**src/rtl/drap_fetch_ctrl.sv**
```systemverilog
// drap_fetch_ctrl: PC sequencer for the DRAP instruction ROM with a 2-entry {data, pc} queue toward decode
module drap_fetch_ctrl #(
    parameter int                ADDR_W   = 7,
    parameter int                DATA_W   = 32,
    parameter logic [ADDR_W-1:0] RESET_PC = '0
) (
    input  logic              clk,
    input  logic              rst_n,
    input  logic              fetch_en,
    input  logic              redirect_valid,
    input  logic [ADDR_W-1:0] redirect_pc,
    output logic [ADDR_W-1:0] rom_addr,
    input  logic [DATA_W-1:0] rom_data,
    output logic              inst_valid,
    output logic [DATA_W-1:0] inst_data,
    output logic [ADDR_W-1:0] inst_pc,
    input  logic              inst_ready
);
    typedef enum logic {IDLE, RUN} state_t;

    localparam logic [ADDR_W-1:0] PC_STEP    = ADDR_W'(4);
    localparam logic [ADDR_W-1:0] ALIGN_MASK = ~ADDR_W'(3);

    state_t            state_q, state_d;
    logic [ADDR_W-1:0] pc_q, pc_d;
    logic              inflight_q, inflight_d;
    logic [ADDR_W-1:0] inflight_pc_q, inflight_pc_d;
    logic [DATA_W-1:0] head_data_q, head_data_d, tail_data_q, tail_data_d;
    logic [ADDR_W-1:0] head_pc_q, head_pc_d, tail_pc_q, tail_pc_d;
    logic [1:0]        count_q, count_d, rem;
    logic [2:0]        occ;
    logic              pop, push, issue;

    assign rom_addr   = pc_q;
    assign inst_valid = (count_q != 2'd0);
    assign inst_data  = head_data_q;
    assign inst_pc    = head_pc_q;

    // Issue credit, PC sequencing and queue update; a redirect overrides everything else
    always_comb begin
        pop           = inst_valid & inst_ready;
        push          = inflight_q & ~redirect_valid;
        occ           = 3'(count_q) + 3'(inflight_q) - 3'(pop);
        issue         = ((state_q == RUN) | fetch_en) & fetch_en & ~redirect_valid & (occ < 3'd2);
        state_d       = fetch_en ? RUN : IDLE;
        pc_d          = redirect_valid ? (redirect_pc & ALIGN_MASK) : issue ? pc_q + PC_STEP : pc_q;
        inflight_d    = issue;
        inflight_pc_d = issue ? pc_q : inflight_pc_q;
        rem           = count_q - 2'(pop);
        head_data_d   = (pop && count_q == 2'd2) ? tail_data_q : head_data_q;
        head_pc_d     = (pop && count_q == 2'd2) ? tail_pc_q : head_pc_q;
        tail_data_d   = tail_data_q;
        tail_pc_d     = tail_pc_q;
        if (push && rem == 2'd0) begin
            head_data_d = rom_data;
            head_pc_d   = inflight_pc_q;
        end
        if (push && rem == 2'd1) begin
            tail_data_d = rom_data;
            tail_pc_d   = inflight_pc_q;
        end
        count_d = redirect_valid ? 2'd0 : rem + 2'(push);
    end

    // State registers; reset drops every queued and in-flight word at once
    always_ff @(posedge clk or negedge rst_n) begin
        if (!rst_n) begin
            state_q       <= IDLE;
            pc_q          <= RESET_PC;
            inflight_q    <= 1'b0;
            inflight_pc_q <= '0;
            head_data_q   <= '0;
            head_pc_q     <= '0;
            tail_data_q   <= '0;
            tail_pc_q     <= '0;
            count_q       <= 2'd0;
        end else begin
            state_q       <= state_d;
            pc_q          <= pc_d;
            inflight_q    <= inflight_d;
            inflight_pc_q <= inflight_pc_d;
            head_data_q   <= head_data_d;
            head_pc_q     <= head_pc_d;
            tail_data_q   <= tail_data_d;
            tail_pc_q     <= tail_pc_d;
            count_q       <= count_d;
        end
    end
endmodule

```
**config.mk**
```make
export PLATFORM = ihp-sg13g2
export DESIGN_NAME = drap_fetch_ctrl
export DESIGN_NICKNAME = d
export VERILOG_FILES = /design/src/rtl/drap_fetch_ctrl.sv
export SDC_FILE = /design/constraint.sdc
export NUM_CORES = 1
export LEC_CHECK = 0
export BUFFER_PORTS_ARGS = -buffer_cell sg13g2_buf_2
export CAP_MARGIN = 20
export CORE_ASPECT_RATIO = 2
export CORE_MARGIN = 24
export CORE_UTILIZATION = 58
export DETAILED_ROUTE_END_ITERATION = 8
export PLACE_DENSITY = 0.84
export SYNTH_ARGS = -nofsm -noshare
export SYNTH_HDL_FRONTEND = slang
export SYNTH_SLANG_ARGS = --single-unit
```
**constraint.sdc**
```tcl
create_clock -name clk -period 2.05 [get_ports clk]
set_clock_uncertainty 0.2 [all_clocks]
set_input_delay 0.1025 -clock clk [delete_from_list [all_inputs] [get_ports clk]]
set_output_delay 0.1025 -clock clk [all_outputs]
set_load 0.02 [all_outputs]
```
# Yosys cells after proc, flatten, opt, wreduce, memory -nomap -nowiden
# Index checks and enable logic that the tools add are counted.
[classes] add_sub_neg=5 n_lt_le_gt_ge=1 eq_ne=2 mux=8 bitwise=7 n_reduce_logical=7
[op_table] op="2-to-1 mux 32 bit" count=2
[op_table] op="2-to-1 mux 7 bit" count=4
[op_table] op="adder 7 x 3 -> 7 bit, second input constant" count=1
[op_table] op="nonzero test 2 bit" count=3
[op_table] op="bitwise AND 1 bit" count=5
[op_table] op="adder 2 x 1 -> 3 bit" count=1
[op_table] op="logical AND 1 bit" count=3
[op_table] op="< comparator 3 x 2 -> 1 bit, second input constant" count=1
[op_table] op="subtractor 3 x 1 -> 3 bit" count=1
[op_table] op="adder 2 x 1 -> 2 bit" count=1
[op_table] op="equality test 2 x 1 -> 1 bit, second input constant" count=1
[op_table] op="equality test 2 bit, second input constant" count=1
[op_table] op="logical NOT 2 bit" count=1
[op_table] op="2-to-1 mux 2 bit" count=1
[op_table] op="subtractor 2 x 1 -> 2 bit" count=1
[op_table] op="2-to-1 mux 1 bit" count=1
[op_table] op="inverter 1 bit" count=1
[op_table] op="bitwise OR 1 bit" count=1
[word_totals] register_bits=96 input_bits=44 output_inout_bits=47 wordCells=39

# Longest topological paths before layout
# Gate-level depths: netlist (run 1).
[logic_depth] ltp_word=7 mapped_depth=6 mapped_depth_nobuf=4

# Least setup slack after synthesis (run 1)
# OpenSTA, ideal clock, no wires.
[synth_timing] path_type="register -> register" startpoint="register count_q[0]" endpoint="register inflight_pc_q[2]" setup_ps=123 t_arrival_ps=837 t_required_ps=1727 path_slack_ps=890 stages_incl_launch_ff=5 path_buffers=0 period_less_slack_ps=1160 path_cell_list="dfrbpq_1 > o21ai_1 > a21oi_2 > nor3_2 > mux2_1"
[synth_between] elab_chain_len=5 elab_cells_between_ends=6 cone_classes="2 x add/sub; 1 x order compare; 2 x bitwise; 1 x reduce/logical"
[synth_lines] element="start, declared" line="30" rtl="logic [1:0] count_q, count_d, rem;"
[synth_lines] element="start signal, assigned" line="86" rtl="count_q <= count_d;"
[synth_lines] element="parallel branches: the longest is 2 deep, another holds adder 2 x 1 -> 3 bit"
[synth_lines] element="subtractor 3 x 1 -> 3 bit (*)" line="43" rtl="occ = 3'(count_q) + 3'(inflight_q) - 3'(pop);"
[synth_lines] element="< comparator 3 x 2 -> 1 bit (*)" line="44" rtl="issue = ((state_q == RUN) | fetch_en) & fetch_en & ~redirect_valid & (occ < 3'd2);"
[synth_lines] element="bitwise AND 1 bit (*)" line="44"
[synth_lines] element="net inflight_d" line="26" rtl="logic inflight_q, inflight_d;"
[synth_lines] element="end signal, assigned" line="81" rtl="inflight_pc_q <= inflight_pc_d;"
[synth_lines] element="end, declared" line="27" rtl="logic [ADDR_W-1:0] inflight_pc_q, inflight_pc_d;"
# Mark *: on every way through the listed nets, which the timed path passes.
# A chain may end at the register's enable or synchronous reset.

# Worst setup path after layout (run 1)
[layout_timing] startpoint="input port redirect_valid" endpoint="register pc_q[3], in the netlist rom_addr[3]"
[layout_between] elab_chain_len=4 elab_cells_between_ends=5 cone_classes="1 x mux; 3 x bitwise; 1 x reduce/logical"
[layout_lines] element="start, declared" line="10" rtl="input logic redirect_valid,"
[layout_lines] element="inverter 1 bit" line="44"
[layout_lines] element="bitwise AND 1 bit (2 in series)" line="44"
[layout_lines] element="nonzero test 2 bit (no source line)"
[layout_lines] element="end signal, assigned" line="79" rtl="pc_q <= pc_d;"
[layout_lines] element="end, declared" line="25" rtl="logic [ADDR_W-1:0] pc_q, pc_d;"
# Parallel ways exist; a longest one is shown, timed or not.

==> results of run 1 <==
## stage by stage
step | hold slack [ps] | std cells | power, mW
floorplan | -0.492 | 318 | 3.12
global placement | 69.0 | 423 | 3.36
detailed placement | 80.0 | 423 | 3.38
CTS | 99.3 | 493 | 5.14
global route | 113 | 493 | 5.29
finish | 102 | 493 | 5.13
## worst min-delay path by stage
| stage | end | slack (ps) |
|---|---|---|
| global placement | rom_addr[4] | 70 |
| CTS | inst_data[5] | 100 |
| global route | inst_data[19] | 110 |
| finish | inst_data[2] | 100 |
| detailed placement | rom_addr[4] | 80 |
| floorplan | count_q[0] | -0.5 |
## cell type report
cell class                      count  area share, %
Clock buffer                       17           8.20
Clock inverter                      9          0.536
Inverter                           42           2.50
Multi-Input combinational cell    163           21.9
Sequential cell                    87           46.7
Tie cell                            4          0.318
Timing Repair Buffer              171           19.9
## critical path, stage by stage
cell and delay (ps):
dlygate4sd3_1 360, buf_2 100, buf_1 140, nand2_1 60
dlygate4sd3_1 370, nand3_1 60, dlygate4sd3_1 390
## routing by layer
metal | share of wire, % | track usage [%] | wire length, um
Metal4 | 5.2 | 0.152 | 761
Metal3 | 39 | 11.3 | 5720
Metal2 | 56 | 24.2 | 8230
Metal5 | 0 | 0 | 0
## report_power, final
part	internal, mW	switching (mW)
Sequential	2.71	0.124
Clock	1.18	0.523
Combinational	0.294	0.300
Total	4.19	0.946
## cell usage after synthesis (2+ instances only)
library cell and instances:
buf_8 3, buf_2 8, mux2_1 43, or4_1 2, o21ai_1 44, nor2b_1 5
a22oi_1 39, dfrbpq_1 87, and3_1 2, nand2_1 7, buf_4 3, nand3_1 4
buf_1 8, nor2_1 2, nand2b_1 2, inv_1 42
## cells by family (layout without fill, tap and decap cells)
family / count (synthesis) / after routing
mux: 44 / 44
simple gates: 32 / 32
flops: 87 / 87
other cells: 1 / 4
compound gates: 85 / 85
buf+inv: 64 / 239
xor+xnor: 2 / 2
## flip-flops by register name, indices dropped and copies added, names as in the netlist
signal	cells
inst_data	32
count_q	2
tail_pc_q	5
tail_data_q	32
inflight_q	1
rom_addr	5
inst_pc	5
inflight_pc_q	5
==> impl_metrics.yaml, run 1 <==
setup_path:
  cp.arrival_ps: 1580
  r2r_start: "count_q[1]"
  r2r_cells: 5
  critPathCaptureType: "register"
  cp_max_fo: 8
  rr_endpoint: "tail_data_q[14]"
  endpoint: "rom_addr[3]"
  startpoint_type: "input pin"
  crit_start: "redirect_valid"
  path_class: "input pin to register"
  r2r_setup_slack_ps: 470
  required_ps: 2020
cells_and_area:
  nets: 530
  fillers: 368
  stdcell_area_sq_mm: 0.00913
  multiInputGateArea_sq_mm: 0.00200
  utilization_pct: 81.7
  antenna-diode-count: 0
  mostFrequentLayoutCells: "88 x buf_2, 87 x dfrbpq_1, 51 x inv_1"
  area_growth_syn_to_layout_pct: 35.5
  final_common_cell: "buf_2"
  drive_gt1_share_pct: 22.5
  regArea_sq_mm: 0.00426
clocking:
  cts_tree: "built"
  clk_path_buf_depth: 2
  clkLatencyLatePin_ps: 290
  cts_resized: 0
  cts_max_level: 4
  cts_hold_buf: 44
  clk_pin_slew_ps: 30
  cts_setup_buffers: 0
  cts-root-buf: "buf_8"
  cts_buffers: 17
  clkSinkCount: 87
detailed_routing:
  vias_per_cell: 6.19
  drt-total-wl_um: 14700
  ant_nets: 0
  vias: 3050
  post_drt_wl_per_cell_um: 29.8
  drc: 0
  initialDrtViolationCount: 201
  dr.pass1.iters: 4
yosys:
  synth.avg_cell_area_sq_um: 21.4
  synth.distinct_cells: 30
  synth-xor-area-share_pct: 0.431
  synth_ff_type: "dfrbpq_1"
  synth_warnings: 1
  yosys.area_share.simple_pct: 4.79
  yosysSeqAreaShare_pct: 63.2
  synth_comb_area_leader: "compound AO/OA/AOI/OAI gates"
  syn_area_sq_mm: 0.00674
  synth_top_area_share_pct: 63.2
  synth_area_leaders: "dfrbpq_1 63%, mux2_1 12%, a22oi_1 6.3%"
  synth_cells: 315
  ys_ff_latch: 87
  synth_compound_gate_area_share_pct: 12.5
  synth_top_cell_by_area: "dfrbpq_1"
  muxShareOfSynthArea_pct: 11.9
placed_design:
  post-place-ws_ps: 414
  placed_area_sq_mm: 0.00762
  portBuffers: 84
  place.gp.congestion: 0.529
  dp_hpwl_um: 10200
grt:
  grt_use_total_pct: 8.50
  grt_pass1_vias: 3203
  gr-total-overflow: 0
  antenna_found_initial: 0
  grt_max_degree: 17
  grt_pass1_wl_um: 22800
hold_path:
  hold_depth: 2
  min-delay-start: "inst_data[2]"
  hold_path.class: "register to register"
floorplanning:
  initial_core_util_pct: 60.3
  ios: 91
  chipWidth_um: 124
  placeableCoreArea_sq_mm: 0.0112
  rows: 39
  die_area_sq_mm: 0.0249
  n_tap_cell: 0
  die_y_um: 200
status:
  outcome: "finished, violations left"
  violations: "max-fanout violations"
timing:
  max-slew-margin-rel_pct: 86.3
  tns_ps: 0
  hold_viol: 0
  worst_pin_slew_ps: 343
  rsz0062_at_grt: "no"
  fmaxAchievable_mhz: 619
  post-route-period-util_pct: 78.8
  finalMaxSlewViolations: 0
  setup_viol: 0
  fin_crit_ps: 1620
  drv_fanout: 1
  worst_slack_ps: 434
job:
  drv_cap: 0
power:
  p_leak_nw: 219
  p_per_area_mw_per_mm2: 562
  peakVddDrop_uv: 13500
Note: power is estimated with default switching activity, not from simulation.
==> run 2: changes to the inputs <==
--- a/config.mk
+++ b/config.mk
@@ -9,9 +9,9 @@
 export CAP_MARGIN = 20
 export CORE_ASPECT_RATIO = 2
 export CORE_MARGIN = 24
-export CORE_UTILIZATION = 58
+export CORE_UTILIZATION = 49
 export DETAILED_ROUTE_END_ITERATION = 8
-export PLACE_DENSITY = 0.84
+export PLACE_DENSITY = 0.75
 export SYNTH_ARGS = -nofsm -noshare
 export SYNTH_HDL_FRONTEND = slang
 export SYNTH_SLANG_ARGS = --single-unit
==> constraint.sdc (replaced) <==
create_clock -name clk -period 1.4 [get_ports clk]
set_clock_uncertainty 0.2 [all_clocks]
set_input_delay 0.07 -clock clk [delete_from_list [all_inputs] [get_ports clk]]
set_output_delay 0.07 -clock clk [all_outputs]
set_load 0.02 [all_outputs]
==> run 2 against run 1 <==
Against the previous run: the flow still finishes with violations (max-fanout violations); global-route usage decreased by 1.4 points; sequential power increased by 46%; register-to-register slack lost 370 ps; final cell count up 1.0%; largest power group unchanged.
==> impl_metrics.yaml, run 2 (same netlist as run 1, synthesis figures left out) <==
placed_design:
  place.gp.congestion: 0.522
  post-place-ws_ps: 11.4
  dp_hpwl_um: 10500
  portBuffers: 84
detailed_routing:
  vias_per_cell: 5.83
  drc: 0
  ant_nets: 0
  vias: 2904
  dr.pass1.iters: 4
  metal3WireLength_um: 5560
  highest_layer: "Metal4"
  post_drt_wl_per_cell_um: 28.1
  wl_metal4_um: 199
  metal2_length_um: 8250
  drt-total-wl_um: 14000
  initialDrtViolationCount: 153
clocking:
  clk_pin_slew_ps: 30
  cts_buffers: 17
  clkLatencyLatePin_ps: 290
  cts-root-buf: "buf_8"
  cts_max_level: 4
  clk_path_buf_depth: 2
  cts_tree: "built"
  clkSinkCount: 87
hold_path:
  hold_path.class: "register to register"
status:
  outcome: "finished, violations left"
  violations: "max-fanout violations"
power:
  p_leak_nw: 345
  p_per_area_mw_per_mm2: 805
  peakVddDrop_uv: 11700
  power_mw: 7.49
grt:
  grt_max_degree: 17
  grt_pass1_wl_um: 21600
  gr-total-overflow: 0
  antenna_found_initial: 0
  grt_use_total_pct: 7.08
  grt_pass1_vias: 3088
setup_path:
  startpoint_type: "input pin"
  crit_family: "buffers and inverters"
  cp_slowest_cell: "dlygate4sd3_1"
  path_class: "input pin to register"
  worstPathCellList: "dlygate4sd3_1, buf_2, nor2b_1, and2_1, buf_2, buf_4, buf_4, a22oi_1, o21ai_1"
  critPathCaptureType: "register"
  cp_max_fo: 8
  required_ps: 1360
  cp.arrival_ps: 1290
  max_stage_delay_ps: 340
  path_buf_inv: 5
timing:
  rsz0062_at_grt: "yes"
  drv_fanout: 1
  whs_ps: 99.2
  worst_pin_slew_ps: 233
  finalMaxSlewViolations: 0
  worst_slack_ps: 72.7
  fmaxAchievable_mhz: 753
  fin_crit_ps: 1330
  setup_viol: 0
  tns_ps: 0
  hold_viol: 0
  post-route-period-util_pct: 94.8
  max-slew-margin-rel_pct: 90.7
cells_and_area:
  drive_gt1_share_pct: 25.5
  area_growth_syn_to_layout_pct: 38.0
  nets: 535
  utilization_pct: 69.3
  regArea_sq_mm: 0.00427
  mostFrequentLayoutCells: "89 x buf_2, 85 x dfrbpq_1, 51 x inv_1"
  antenna-diode-count: 0
  multiInputGateArea_sq_mm: 0.00200
  final_common_cell: "buf_2"
  fillers: 568
floorplanning:
  die_y_um: 214
  rows: 43
  die_area_sq_mm: 0.0280
  initial_core_util_pct: 50.2
  chipWidth_um: 131
  ios: 91
  placeableCoreArea_sq_mm: 0.0134
  n_tap_cell: 0
job:
  drv_cap: 0
## run 2: cell types whose count changed in the layout (fill, tap and decap cells not counted), sizes merged
cell,change
buf,+5
## run 2: final timing paths
kind / start / end / slack, ps / cells past startpoint
hold / removal: inst_data[0] / inst_data[0] / 100 / 2
min in group asynchronous: rst_n / count_q[0] / 300 / 3
setup / recovery: inst_ready / inst_data[12] / 70 / 9
setup reg to reg: count_q[0] / inst_data[15] / 100 / 6
max in group asynchronous: rst_n / inst_data[23] / 400 / 4
hold reg to reg: inst_data[0] / inst_data[0] / 100 / 2
## run 2: per-stage QoR
| stage | cell area [sq um] | std cells |
|---|---|---|
| finish | 9310 | 498 |
| global route | 9310 | 498 |
| CTS | 9270 | 497 |
| detailed placement | 7750 | 427 |
| global placement | 7740 | 426 |
| floorplan | 6760 | 318 |
## run 2: repair_timing
action / CTS / global route
hold buffers: 44 / 0
pin swaps: 0 / 2
hold endpoints to repair: 80 / 0
resized for setup: 1 / 4
endpoints found under the setup margin: 1 / 47
setup buffers: 0 / 1
## run 2: area by class of cell
type,count,area share (%)
clock inverter,9,0.526
tie,4,0.312
inverter,42,2.46
clock buffer,17,8.05
sequential,87,45.8
multi-input combinational,163,21.5
timing repair buffer,176,21.3
## run 2: layer usage
metal | vias up | global-route usage (%)
Metal5 | - | 0
Metal4 | 0 | 0
Metal3 | 40 | 9.44
Metal1 | 1523 | -
Metal2 | 1341 | 20.3
## run 2: where the power goes
group	internal, mW	switching, mW
clock	1.73	0.747
combinational	0.440	0.428
sequential	3.97	0.172
## run 2: worst reg2reg max path, stage delays in order, from the launching register on
cell and delay (ps):
dfrbpq_2 210, nor2b_1 100, nor4_2 150, or2_1 180, buf_4 140, buf_2 130, o21ai_1 70
